`config.mk`:
```
export PLATFORM = asap7
export DESIGN_NAME = ffdiv_req_scheduler_flat
export DESIGN_NICKNAME = d
export VERILOG_FILES = /design/src/rtl/ffdiv_req_scheduler_if.sv /design/src/rtl/ffdiv_req_scheduler.sv /design/src/flat_wrapper.sv
export SDC_FILE = /design/constraint.sdc
export NUM_CORES = 1
export LEC_CHECK = 0
export BUFFER_PORTS_ARGS = -buffer_cell BUFx2_ASAP7_75t_R
export CORE_UTILIZATION = 44
export CORNER = TC
export DETAILED_ROUTE_END_ITERATION = 8
export PLACE_DENSITY = 0.79
export SLEW_MARGIN = 20
export SYNTH_ARGS = -nofsm -noshare
export SYNTH_HDL_FRONTEND = slang
export SYNTH_SLANG_ARGS = --single-unit
```
`constraint.sdc`:
```
# times in ps, capacitances in fF
create_clock -name clk -period 280 [get_ports clk]
set_input_delay 56 -clock clk [delete_from_list [all_inputs] [get_ports clk]]
set_output_delay 56 -clock clk [all_outputs]
set_load 5 [all_outputs]
```
`src/rtl/ffdiv_req_scheduler_if.sv`:
```
// Request/response bundle between the issue ports, the scheduler and the
// response consumer. The scheduler is the slave; issuers/consumer are master.
interface ffdiv_req_scheduler_if #(
    parameter int NREQ = 4,
    parameter int IDW  = 2
);
    logic [NREQ-1:0]    req_valid;
    logic [NREQ-1:0]    req_ready;
    logic [NREQ*32-1:0] req_op_a;
    logic [NREQ*32-1:0] req_op_b;
    logic               rsp_valid;
    logic               rsp_ready;
    logic [IDW-1:0]     rsp_id;
    logic [31:0]        rsp_result;
    logic [4:0]         rsp_flags;
    logic               rsp_err;

    modport master (
        output req_valid, req_op_a, req_op_b, rsp_ready,
        input  req_ready, rsp_valid, rsp_id, rsp_result, rsp_flags, rsp_err
    );

    modport slave (
        input  req_valid, req_op_a, req_op_b, rsp_ready,
        output req_ready, rsp_valid, rsp_id, rsp_result, rsp_flags, rsp_err
    );
endinterface

```
`src/rtl/ffdiv_req_scheduler.sv`:
```
// Round-robin scheduler sharing one ffdiv_32bit divider between NREQ
// requesters, with a watchdog that resets a hung divider and returns a
// forced NaN result flagged as an error.
module ffdiv_req_scheduler #(
    parameter int NREQ        = 4,
    parameter int IDW         = 2,
    parameter int TIMEOUT_CYC = 64
) (
    input  logic                  clk,
    input  logic                  rst,
    ffdiv_req_scheduler_if.slave  bus,
    output logic                  div_en,
    output logic                  div_start,
    output logic [31:0]           div_op_a,
    output logic [31:0]           div_op_b,
    input  logic                  div_ready,
    input  logic [31:0]           div_result,
    input  logic [4:0]            div_flags,
    output logic                  div_rst_n,
    output logic                  busy
);
    localparam int WDW = $clog2(TIMEOUT_CYC) + 1;

    typedef enum logic [2:0] {IDLE, ISSUE, WAIT, RESP, ABORT} state_t;

    state_t          state, state_nx;
    logic [IDW-1:0]  rr_ptr;
    logic [IDW-1:0]  gnt_id;
    logic            gnt_vld;
    logic [WDW-1:0]  wd_cnt;
    logic            abort_q;
    logic            timeout;
    int              idx;

    assign timeout   = (wd_cnt == WDW'(TIMEOUT_CYC - 1));
    assign div_rst_n = ~(rst | abort_q);

    // Round-robin pick: scan downward so the last hit is the one closest to rr_ptr.
    always_comb begin
        gnt_vld = 1'b0;
        gnt_id  = '0;
        idx     = 0;
        for (int k = NREQ - 1; k >= 0; k--) begin
            idx = int'(rr_ptr) + k;
            if (idx >= NREQ) idx = idx - NREQ;
            if (bus.req_valid[idx]) begin
                gnt_vld = 1'b1;
                gnt_id  = IDW'(idx);
            end
        end
    end

    // Next state and state-decoded outputs.
    always_comb begin
        state_nx      = state;
        bus.req_ready = '0;
        bus.rsp_valid = 1'b0;
        div_en        = 1'b0;
        div_start     = 1'b0;
        busy          = (state != IDLE);
        case (state)
            IDLE: begin
                if (gnt_vld) begin
                    if (!rst) bus.req_ready = {{(NREQ-1){1'b0}}, 1'b1} << gnt_id;
                    state_nx = ISSUE;
                end
            end
            ISSUE: begin
                div_en    = 1'b1;
                div_start = 1'b1;
                state_nx  = WAIT;
            end
            WAIT: begin
                div_en = 1'b1;
                if (div_ready)    state_nx = RESP;
                else if (timeout) state_nx = ABORT;
            end
            ABORT: state_nx = RESP;
            RESP: begin
                bus.rsp_valid = 1'b1;
                if (bus.rsp_ready) state_nx = IDLE;
            end
            default: state_nx = IDLE;
        endcase
    end

    // State register, grant latching, watchdog and response capture.
    always_ff @(posedge clk) begin
        if (rst) begin
            state          <= IDLE;
            rr_ptr         <= '0;
            wd_cnt         <= '0;
            abort_q        <= 1'b0;
            div_op_a       <= '0;
            div_op_b       <= '0;
            bus.rsp_id     <= '0;
            bus.rsp_result <= '0;
            bus.rsp_flags  <= '0;
            bus.rsp_err    <= 1'b0;
        end else begin
            state   <= state_nx;
            // One-cycle divider reset pulse covering the ABORT state.
            abort_q <= (state == WAIT) && !div_ready && timeout;
            case (state)
                IDLE: begin
                    if (gnt_vld) begin
                        div_op_a   <= bus.req_op_a[32*gnt_id +: 32];
                        div_op_b   <= bus.req_op_b[32*gnt_id +: 32];
                        bus.rsp_id <= gnt_id;
                        rr_ptr     <= (gnt_id == IDW'(NREQ - 1)) ? '0 : gnt_id + 1'b1;
                    end
                end
                ISSUE: wd_cnt <= '0;
                WAIT: begin
                    if (wd_cnt != {WDW{1'b1}}) wd_cnt <= wd_cnt + 1'b1;
                    if (div_ready) begin
                        bus.rsp_result <= div_result;
                        bus.rsp_flags  <= div_flags;
                        bus.rsp_err    <= 1'b0;
                    end else if (timeout) begin
                        bus.rsp_result <= 32'h7FC0_0000;
                        bus.rsp_flags  <= 5'b10000;
                        bus.rsp_err    <= 1'b1;
                    end
                end
                default: ;
            endcase
        end
    end
endmodule

```
`src/flat_wrapper.sv`:
```
// flat-port wrapper written by rule: the top's interface ports become plain ports
module ffdiv_req_scheduler_flat 
#(
    parameter int NREQ        = 4,
    parameter int IDW         = 2,
    parameter int TIMEOUT_CYC = 64
)
  (clk, rst, div_en, div_start, div_op_a, div_op_b, div_ready, div_result, div_flags, div_rst_n, busy, bus_req_valid, bus_req_op_a, bus_req_op_b, bus_rsp_ready, bus_req_ready, bus_rsp_valid, bus_rsp_id, bus_rsp_result, bus_rsp_flags, bus_rsp_err);
  ffdiv_req_scheduler_if #(.NREQ(NREQ), .IDW(IDW)) bus_i ();
  input  logic clk;
  input  logic rst;
  output logic div_en;
  output logic div_start;
  output logic [31:0] div_op_a;
  output logic [31:0] div_op_b;
  input  logic div_ready;
  input  logic [31:0] div_result;
  input  logic [4:0] div_flags;
  output logic div_rst_n;
  output logic busy;
  input wire logic [$bits(bus_i.req_valid)-1:0] bus_req_valid;
  input wire logic [$bits(bus_i.req_op_a)-1:0] bus_req_op_a;
  input wire logic [$bits(bus_i.req_op_b)-1:0] bus_req_op_b;
  input wire logic [$bits(bus_i.rsp_ready)-1:0] bus_rsp_ready;
  output wire logic [$bits(bus_i.req_ready)-1:0] bus_req_ready;
  output wire logic [$bits(bus_i.rsp_valid)-1:0] bus_rsp_valid;
  output wire logic [$bits(bus_i.rsp_id)-1:0] bus_rsp_id;
  output wire logic [$bits(bus_i.rsp_result)-1:0] bus_rsp_result;
  output wire logic [$bits(bus_i.rsp_flags)-1:0] bus_rsp_flags;
  output wire logic [$bits(bus_i.rsp_err)-1:0] bus_rsp_err;
  assign bus_i.req_valid = bus_req_valid;
  assign bus_i.req_op_a = bus_req_op_a;
  assign bus_i.req_op_b = bus_req_op_b;
  assign bus_i.rsp_ready = bus_rsp_ready;
  assign bus_req_ready = bus_i.req_ready;
  assign bus_rsp_valid = bus_i.rsp_valid;
  assign bus_rsp_id = bus_i.rsp_id;
  assign bus_rsp_result = bus_i.rsp_result;
  assign bus_rsp_flags = bus_i.rsp_flags;
  assign bus_rsp_err = bus_i.rsp_err;
  ffdiv_req_scheduler #(.NREQ(NREQ), .IDW(IDW), .TIMEOUT_CYC(TIMEOUT_CYC)) u_core (.clk(clk), .rst(rst), .bus(bus_i), .div_en(div_en), .div_start(div_start), .div_op_a(div_op_a), .div_op_b(div_op_b), .div_ready(div_ready), .div_result(div_result), .div_flags(div_flags), .div_rst_n(div_rst_n), .busy(busy));
endmodule
```
==> run_results.csv, run 1 <==
group,metric,value,unit
outcome,status,"finished, violations left",
outcome,violations,"negative setup slack",
clock_tree,cts_max_level,4,
die,start_util,44.34,%
detailed_routing,routedWlPerCell,2.642,µm
clock_tree,cts.sink_count,117,
timing,tightest_slew,95.68,ps
layout,mostFrequentLayoutCells,"BUFx2, OA21x2, INVx1, OA211x2, DFFHQNx1",
layout,fillers,1317,
detailed_routing,vias,11395,
clock_tree,cts_tree,"built",
power,clkPwrFrac,27.6,%
clock_tree,clock_latency,87,ps
synth,ys_types,32,
detailed_routing,finalWirelength,3907,µm
synth,synth_nets,1231,
synth,ys_seq_area_share,30.22,%
synth,ys_ff_latch,117,
clock_tree,clock_path_buffers,2,
layout,nNetsFinal,1649,
global_routing,grt_overflow,0,
placed_design,pre_cts_ws,-3.687,ps
min_path,hold_path_class,"in2reg",
detailed_routing,drc_errors,0,
die,floorplan.rows,59,
layout,antenna_cells,0,
die,core-area,254.6,µm²
die,dieArea,324.6,µm²
timing,slew_viol_final,0,
synth,synthCells,930,
detailed_routing,wl_m2,1293,µm
die,die_h,18.02,µm
run,max-cap-violations,0,
placed_design,portBuffers,413,
timing,finalCriticalPeriod,346.4,ps
detailed_routing,drt_iter0_markers,267,
timing,fmax,2887,MHz
global_routing,grt_pass1_vias,10545,
timing,finalSetupViolCount,74,
placed_design,hpwlAfterDp,2818,µm
die,die_x,18.02,µm
critical_path,worstPathRequired,224,ps
die,boundaryPins,414,
timing,slew_headroom,70.10,%
global_routing,grt_max_degree,74,
critical_path,crit_path_max_fanout,6,
critical_path,critPathKind,"reg2out",
detailed_routing,m4_length,579,µm
timing,hold_violations,0,
detailed_routing,dr_wl_m3,1752,µm
critical_path,r2r.worst_path.cells,8,
layout,area_growth,40.11,%
synth,ys_warn_count,1,
timing,rsz0062_at_grt,"yes",
layout,drive_above_1_share,69.07,%
global_routing,grt_first_pass_wirelength,5657,µm
critical_path,start_kind,"register",
power,p_switching,0.8336,mW
clock_tree,path_clk_slew,19,ps
power,leakage,154.7,nW
clock_tree,cts_root_buffer,"BUFx4",
layout,mostFrequentLayoutCell,"BUFx2",
timing,skew,8.021,ps
detailed_routing,first_pass_iters,4,
power,peakVddDrop,6.223,mV
timing,setup_ws,-66.42,ps
detailed_routing,vias_per_cell,7.705,
synth,avgSynthCellArea,0.1214,µm²
power,p_sw_share,35.75,%
power,p_int,1.498,mW
timing,setup_tns,-2977,ps
placed_design,gp_congestion,0.6007,
critical_path,critPathCaptureType,"output port",
min_path,min_delay_path_depth,4,
timing,fin_crit_sh,123.7,%
power,p_seq_share,27.3,%
global_routing,grt_usage,13.81,%
clock_tree,numCtsBuffers,17,
synth,netlist_area,112.9,µm²
critical_path,cp_data_arrival_time,290,ps
power,p_per_area,14740,nW/µm²
power,comb_power_share,45.2,%
detailed_routing,ant_nets,0,
==> per-stage QoR <==
step	std cells	instance area [µm²]	hold slack [ps]	total power [mW]	util, %
2_1_floorplan	930	113.0	59.13	1.397	-
3_3_place_gp	1414	145.2	61.07	1.629	57.03
6_report	1479	158.2	5.713	2.332	62.13
3_5_place_dp	1414	145.2	61.46	1.635	57.03
4_1_cts	1472	156.9	3.223	2.315	61.61
5_1_grt	1479	158.2	0.3425	2.388	62.13
==> power by group through the flow <==
stage | combinational (mW) | sequential (mW) | clock, mW
6_report | 1.05 | 0.636 | 0.643
5_1_grt | 1.09 | 0.638 | 0.663
4_1_cts | 1.04 | 0.636 | 0.643
3_5_place_dp | 0.983 | 0.653 | 0
3_3_place_gp | 0.978 | 0.651 | 0
2_1_floorplan | 0.748 | 0.649 | 0
==> logic make-up after synthesis <==
logic type             Yosys count  share of synthesized area, %
buffers and inverters          246                         12.98
AND/OR/NAND/NOR                 86                         7.929
AO/OA/AOI/OAI                  481                         48.88
flip-flops                     117                         30.22
==> final cells by class <==
type                    count  area (µm²)  share of cell area, %
clock inverters            13       3.455                  2.184
well taps                 118       3.441                  2.175
repair buffers            500       41.66                  26.33
flip-flops and latches    117       34.13                  21.58
multi-input cells         567       64.76                  40.94
inverters                 145       6.503                  4.111
clock buffers              19       4.243                  2.682
==> cell usage after synthesis <==
cell | count | area, µm²
AO22x1 | 1 | 0.1312
BUFx6f | 3 | 0.4374
BUFx3 | 17 | 1.487
AND2x2 | 17 | 1.487
NOR2x1 | 18 | 1.575
INVx2 | 1 | 0.05832
NAND2x1 | 5 | 0.4374
NOR3x1 | 1 | 0.1604
NAND2x2 | 1 | 0.1458
BUFx2 | 77 | 5.613
BUFx12f | 2 | 0.5249
OAI21x1 | 10 | 1.166
INVx1 | 144 | 6.299
AND2x4 | 20 | 2.916
OR3x1 | 7 | 0.6124
AND3x1 | 7 | 0.6124
AO32x1 | 1 | 0.1166
AOI21x1 | 1 | 0.1166
AO221x1 | 65 | 9.477
OA211x2 | 138 | 16.10
AND3x2 | 1 | 0.1021
OR4x2 | 1 | 0.1166
DFFHQNx1 | 117 | 34.12
AO21x1 | 22 | 1.925
OR2x2 | 4 | 0.3499
OAI22x1 | 27 | 3.937
OA21x2 | 214 | 21.84
BUFx4f | 2 | 0.2333
OR5x1 | 2 | 0.2333
AOI211x1 | 1 | 0.1750
AOI221x1 | 1 | 0.2041
OR4x1 | 2 | 0.2041
==> critical path, cell delays in order, from the launching register on <==
cell,delay (ps)
DFFHQNx2,77
BUFx6f,28
AO21x1,19
OA211x2,41
AND2x4,23
BUFx6f,18
==> worst paths after layout <==
path / start / end / slack, ps
min: div_result[31] / u_core.bus.rsp_result[31]$_SDFFE_PP0P_ / 6
max: u_core.rr_ptr[0]$_SDFFE_PP0P_ / bus_req_ready[2] / -66
min reg2reg: u_core.wd_cnt[6]$_SDFFE_PP0P_ / u_core.wd_cnt[6]$_SDFFE_PP0P_ / 63
max reg2reg: u_core.rr_ptr[0]$_SDFFE_PP0P_ / u_core.div_op_b[3]$_SDFFE_PP0P_ / -50
==> per-layer routing <==
layer	share of wire, %	vias to the layer above	global-route usage, %
M7	0	-	0
M6	0	0	0
M5	7.2	0	5.738
M4	15	292	6.273
M3	45	1070	26.31
M2	33	5832	29.71
M1	-	4201	-
==> state kept, by name, indices dropped and copies added (netlist names) <==
signal and cells:
u_core.bus.rsp_result 32, u_core.div_op_a 32, u_core.wd_cnt 7, u_core.bus.rsp_err 1, u_core.abort_q 1, u_core.state 3, u_core.div_op_b 32, u_core.bus.rsp_id 2
u_core.bus.rsp_flags 5, u_core.rr_ptr 2
==> repair_timing <==
item	4_1_cts	5_1_grt
pin swaps	14	13
endpoints found under the setup margin	15	97
hold endpoints to repair	0	3
hold buffers	0	3
setup buffers	21	7
gates cloned	5	3
gates resized for setup	52	25
(Power assumes the default switching activity.)
==> run 2: changes to the inputs <==
--- a/config.mk
+++ b/config.mk
@@ -6,10 +6,10 @@
 export NUM_CORES = 1
 export LEC_CHECK = 0
 export BUFFER_PORTS_ARGS = -buffer_cell BUFx2_ASAP7_75t_R
-export CORE_UTILIZATION = 44
+export CORE_UTILIZATION = 45
 export CORNER = TC
 export DETAILED_ROUTE_END_ITERATION = 8
-export PLACE_DENSITY = 0.79
+export PLACE_DENSITY = 0.77
 export SLEW_MARGIN = 20
 export SYNTH_ARGS = -nofsm -noshare
 export SYNTH_HDL_FRONTEND = slang
==> constraint.sdc (replaced) <==
# times in ps, capacitances in fF
create_clock -name clk -period 438 [get_ports clk]
set_input_delay 43.8 -clock clk [delete_from_list [all_inputs] [get_ports clk]]
set_output_delay 43.8 -clock clk [all_outputs]
set_load 5 [all_outputs]
==> run 2 against run 1 <==
Clock-buffer cell count is 1 lower. Die area is 2.0% lower. The flow now finishes without violations. Sequential share of layout area is 1.1 points higher. Sequential power is 36% lower. Via count is 2.0% lower. First-iteration DRC count is 1.5% lower.
==> run_results.csv, run 2 (synthesized netlist as in run 1, its figures left out) <==
group,metric,value,unit
outcome,status,"completed",
run,max-cap-violations,0,
die,die_x,17.84,µm
die,floorplan.rows,58,
layout,top_regs,"u_core.bus.rsp_result: 32 flops, u_core.div_op_a: 32 flops, u_core.div_op_b: 32 flops",
layout,mostFrequentLayoutCell,"BUFx2",
detailed_routing,drc_errors,0,
placed_design,portBuffers,413,
detailed_routing,drt_iter0_markers,263,
detailed_routing,ant_nets,0,
die,die_h,17.84,µm
timing,setup_ws,37.75,ps
critical_path,max_stage_delay,89,ps
die,boundaryPins,414,
global_routing,grt_max_degree,66,
global_routing,grt_overflow,0,
clock_tree,cts_max_level,4,
min_path,hold_path_class,"in2reg",
layout,area_growth,33.54,%
critical_path,crit_slowest_cell,"OA211x2",
die,dieArea,318.3,µm²
timing,fin_crit_sh,91.38,%
die,start_util,45.73,%
detailed_routing,vias,11164,
clock_tree,path_clk_slew,17,ps
timing,fmax,2498,MHz
global_routing,grt_usage,13.55,%
critical_path,critPathKind,"reg2out",
layout,nNetsFinal,1628,
layout,antenna_cells,0,
clock_tree,clock_latency,85,ps
power,p_per_area,9280,nW/µm²
timing,rsz0062_at_grt,"no",
timing,skew,5.921,ps
critical_path,start_kind,"register",
layout,fin_util,61.06,%
clock_tree,cts_setup_buffers,0,
placed_design,hpwlAfterDp,2708,µm
placed_design,gp_congestion,0.5788,
critical_path,crit_path_max_fanout,40,
power,leakage,138.7,nW
global_routing,grt_first_pass_wirelength,5519,µm
timing,slew_headroom,47.56,%
power,power,1.399,mW
timing,setup_tns,0,ps
layout,drive_above_1_share,67.91,%
placed_design,pre_cts_ws,100.3,ps
clock_tree,cts_root_buffer,"BUFx4",
clock_tree,numCtsBuffers,17,
critical_path,worstPathRequired,394,ps
timing,finalCriticalPeriod,400.2,ps
clock_tree,cts_tree,"built",
layout,mostFrequentLayoutCells,"BUFx2, OA21x2, INVx1, OA211x2, DFFHQNx1",
critical_path,critPathCaptureType,"output port",
timing,finalSetupViolCount,0,
critical_path,path_cells,"INVx1, OA211x2, AND2x2, BUFx2",
detailed_routing,routedWlPerCell,2.555,µm
detailed_routing,first_pass_iters,5,
timing,tightest_slew,167.8,ps
die,core-area,246.9,µm²
timing,slew_viol_final,0,
timing,hold_violations,0,
global_routing,grt_pass1_vias,10292,
detailed_routing,vias_per_cell,7.668,
clock_tree,clock_path_buffers,2,
placed_design,placed_cells_incl_taps,1378,
detailed_routing,finalWirelength,3720,µm
clock_tree,cts.sink_count,117,
layout,instances_no_fill,1456,
critical_path,cp_data_arrival_time,356,ps
power,peakVddDrop,3.400,mV
[run 2: metal layers]
metal / vias to the layer above / track usage [%] / wire length [µm]
M1: 4159 / - / -
M2: 5668 / 29.09 / 1216
M3: 1037 / 24.58 / 1609
M4: 298 / 6.063 / 535
M5: 2 / 7.526 / 355
M6: 0 / 0 / 3
M7: - / 0 / 0
[run 2: area by class of cell]
class	instances	area (µm²)
inverter	145	6.386
timing repair buffer	479	35.62
sequential	117	34.12
tap	116	3.383
multi-input combinational	567	64.15
fill	1287	96.16
clock inverter	14	3.310
clock buffer	18	3.805
[run 2: final timing paths]
path | depth (start not counted) | slack, ps | to | start
setup / recovery | 4 | 38 | bus_req_ready[3] | u_core.rr_ptr[0]$_SDFFE_PP0P_
hold / removal | 3 | 4 | u_core.bus.rsp_result[23]$_SDFFE_PP0P_ | div_result[23]
setup reg to reg | 5 | 88 | u_core.div_op_b[30]$_SDFFE_PP0P_ | u_core.state[1]$_SDFFE_PP0P_
hold reg to reg | 1 | 62 | u_core.wd_cnt[6]$_SDFFE_PP0P_ | u_core.wd_cnt[6]$_SDFFE_PP0P_
[run 2: timing repair]
item,CTS,global route
gates resized for setup,0,0
endpoints found under the hold margin,37,10
hold buffers,36,10
[run 2: critical path, delay by kind of cell (launching register included)]
kind	cells	cell delay [ps]
buf+inv	2	56
flops	1	80
simple gates	1	42
compound gates	1	89
[run 2: per-stage QoR]
| stage | hold slack [ps] | instance area, µm² |
|---|---|---|
| 2_1_floorplan | 59.13 | 112.9 |
| 3_3_place_gp | 62.08 | 140.3 |
| 3_5_place_dp | 62.20 | 140.3 |
| 4_1_cts | 0.8472 | 150.0 |
| 5_1_grt | 0.01994 | 150.8 |
| 6_report | 3.572 | 150.8 |
[run 2: where the power goes]
part           internal (mW)  leakage (nW)  switching, mW  total, mW
Sequential             0.390          26.2         0.0178      0.408
Clock                  0.207          8.02          0.179      0.385
Combinational          0.291           104          0.315      0.606
Total                  0.888           139          0.511       1.40
==> run 3: changes to the inputs <==
--- a/config.mk
+++ b/config.mk
@@ -6,10 +6,12 @@
 export NUM_CORES = 1
 export LEC_CHECK = 0
 export BUFFER_PORTS_ARGS = -buffer_cell BUFx2_ASAP7_75t_R
-export CORE_UTILIZATION = 45
+export CORE_MARGIN = 1
+export CORE_UTILIZATION = 42
 export CORNER = TC
+export CTS_BUF_LIST = BUFx4_ASAP7_75t_R
 export DETAILED_ROUTE_END_ITERATION = 8
-export PLACE_DENSITY = 0.77
+export PLACE_DENSITY = 0.73
 export SLEW_MARGIN = 20
 export SYNTH_ARGS = -nofsm -noshare
 export SYNTH_HDL_FRONTEND = slang
==> run 3 against run 2 <==
Global-route usage decreased by 0.98 points. Combinational power about the same. Sequential power hardly changed. Clock skew grew 0.61 ps. Final cell count is 0.55% lower. Maximum frequency decreased by 3.8%. Via count is 1.1% lower. Critical path depth up 1. Critical path type unchanged. Highest routed layer unchanged.
==> run_results.csv, run 3 (synthesized netlist as in run 1, its figures left out) <==
group,metric,value,unit
layout,multi_input_area,64.15,µm²
detailed_routing,drc_errors,0,
clock_tree,numCtsBuffers,17,
layout,area_growth,31.60,%
die,start_util,42.60,%
detailed_routing,vias,11043,
power,leakage,134.5,nW
critical_path,worstPathRequired,394,ps
critical_path,critPathKind,"reg2out",
layout,mostFrequentLayoutCell,"BUFx2",
critical_path,start_kind,"register",
layout,drive_above_1_share,67.62,%
critical_path,rr_endpoint,"u_core.div_op_b[28]$_SDFFE_PP0P_",
placed_design,pre_cts_ws,103.6,ps
placed_design,hpwlAfterDp,2695,µm
clock_tree,cts.sink_count,117,
layout,fillers,1431,
layout,postLayoutCellArea,148.6,µm²
critical_path,r2r_setup_slack,94,ps
timing,hold_ws,6.262,ps
die,floorplan.rows,60,
run,max-cap-violations,0,
detailed_routing,first_pass_iters,6,
placed_design,portBuffers,413,
critical_path,critPathCaptureType,"output port",
outcome,status,"completed",
layout,mostFrequentLayoutCells,"BUFx2, OA21x2, INVx1, OA211x2, DFFHQNx1",
timing,hold_violations,0,
critical_path,cp_data_arrival_time,372,ps
layout,antenna_cells,0,
critical_path,cp-startpoint,"u_core.rr_ptr[0]$_SDFFE_PP0P_",
timing,fin_crit_sh,94.98,%
placed_design,dpl_cell_area,140.7,µm²
clock_tree,clock_latency,77,ps
global_routing,grt_overflow,0,
die,boundaryPins,414,
global_routing,grt_pass1_vias,10127,
global_routing,grt_first_pass_wirelength,5415,µm
layout,regArea,34.12,µm²
detailed_routing,drt_iter0_markers,380,
die,die_h,18.40,µm
detailed_routing,routedWlPerCell,2.530,µm
die,core-area,265.1,µm²
power,peakVddDrop,3.571,mV
timing,setup_tns,0,ps
clock_tree,post_cts_resized,0,
timing,finalCriticalPeriod,416.0,ps
timing,skew,6.528,ps
clock_tree,cts_root_buffer,"BUFx4",
critical_path,crit_path_max_fanout,49,
clock_tree,cts_max_level,4,
layout,nNetsFinal,1616,
power,p_per_area,8590,nW/µm²
critical_path,r2r.worst_path.cells,5,
timing,tightest_slew,176.1,ps
min_path,hold_path_class,"in2reg",
timing,rsz0062_at_grt,"no",
clock_tree,cts_tree,"built",
global_routing,grt_usage,12.58,%
critical_path,cp-endpoint,"bus_req_ready[2]",
layout,top_regs,"u_core.bus.rsp_result: 32 flops, u_core.div_op_a: 32 flops, u_core.div_op_b: 32 flops",
timing,finalSetupViolCount,0,
detailed_routing,vias_per_cell,7.626,
timing,slew_viol_final,0,
die,die_x,18.40,µm
clock_tree,clock_path_buffers,2,
die,dieArea,338.4,µm²
timing,fmax,2404,MHz
global_routing,grt_max_degree,65,
placed_design,gp_congestion,0.5723,
detailed_routing,ant_nets,0,
detailed_routing,finalWirelength,3663,µm
clock_tree,path_clk_slew,29,ps
critical_path,r2r-start,"u_core.rr_ptr[0]$_SDFFE_PP0P_",
timing,slew_headroom,44.96,%
timing,setup_ws,22.00,ps
[run 3: cell types whose count changed in the layout (fill, tap and decap cells not counted)]
| cell | delta |
|---|---|
| BUFx10 | -17 |
| CKINVDCx6p67 | +4 |
| INVx8 | -2 |
| BUFx24 | -1 |
| BUFx4 | +16 |
| CKINVDCx5p33 | -2 |
| BUFx6f | +3 |
| BUFx2 | -14 |
| INVx4 | +1 |
[run 3: area by class of cell]
class | count | share of cell area, %
Inverter | 145 | 4.298
Clock inverter | 15 | 2.600
Sequential cell | 117 | 22.96
Tap cell | 120 | 2.355
Multi-Input combinational cell | 567 | 43.18
Timing Repair Buffer | 467 | 23.44
Clock buffer | 17 | 1.168
[run 3: what timing repair did]
item | 4_1_cts | 5_1_grt
endpoints found under the hold margin | 30 | 4
setup buffers | 0 | 0
hold buffers | 28 | 4
[run 3: layer usage]
layer | vias to the layer above | wire, µm | GRT usage, %
M7 | - | 0 | 0
M6 | 0 | 2 | 0
M4 | 280 | 514 | 5.723
M2 | 5666 | 1246 | 27.57
M1 | 4135 | - | -
M3 | 958 | 1553 | 22.11
M5 | 4 | 346 | 7.070
[run 3: worst min path at each step]
| stage | startpoint | endpoint | slack [ps] | cells past startpoint |
|---|---|---|---|---|
| after detailed placement | u_core.wd_cnt[6]$_SDFFE_PP0P_ | u_core.wd_cnt[6]$_SDFFE_PP0P_ | 63 | 1 |
| after global routing | bus_req_op_a[127] | u_core.div_op_a[31]$_SDFFE_PP0P_ | 0.08 | 3 |
| after global placement | u_core.wd_cnt[6]$_SDFFE_PP0P_ | u_core.wd_cnt[6]$_SDFFE_PP0P_ | 62 | 1 |
| after floorplan | u_core.wd_cnt[6]$_SDFFE_PP0P_ | u_core.wd_cnt[6]$_SDFFE_PP0P_ | 59 | 1 |
| after CTS | rst | u_core.wd_cnt[3]$_SDFFE_PP0P_ | 3 | 3 |
| final | div_result[30] | u_core.bus.rsp_result[30]$_SDFFE_PP0P_ | 6 | 3 |
[run 3: power breakdown]
group	internal, mW	switching [mW]
sequential	0.387	0.0174
clock	0.0967	0.171
combinational	0.290	0.314
total	0.774	0.503
[run 3: per-stage QoR]
step / power (mW) / instances / util [%]
2_1_floorplan: 0.8926 / 930 / -
3_3_place_gp: 1.015 / 1384 / 53.06
3_5_place_dp: 1.016 / 1384 / 53.06
4_1_cts: 1.278 / 1444 / 55.95
5_1_grt: 1.314 / 1448 / 56.06
6_report: 1.276 / 1448 / 56.06
[run 3: critical path: stages (launching register included)]
cell      delay [ps]
DFFHQNx1          83
NAND2x1           33
AND2x2            26
OA211x2           82
AND2x2            38
BUFx2             28
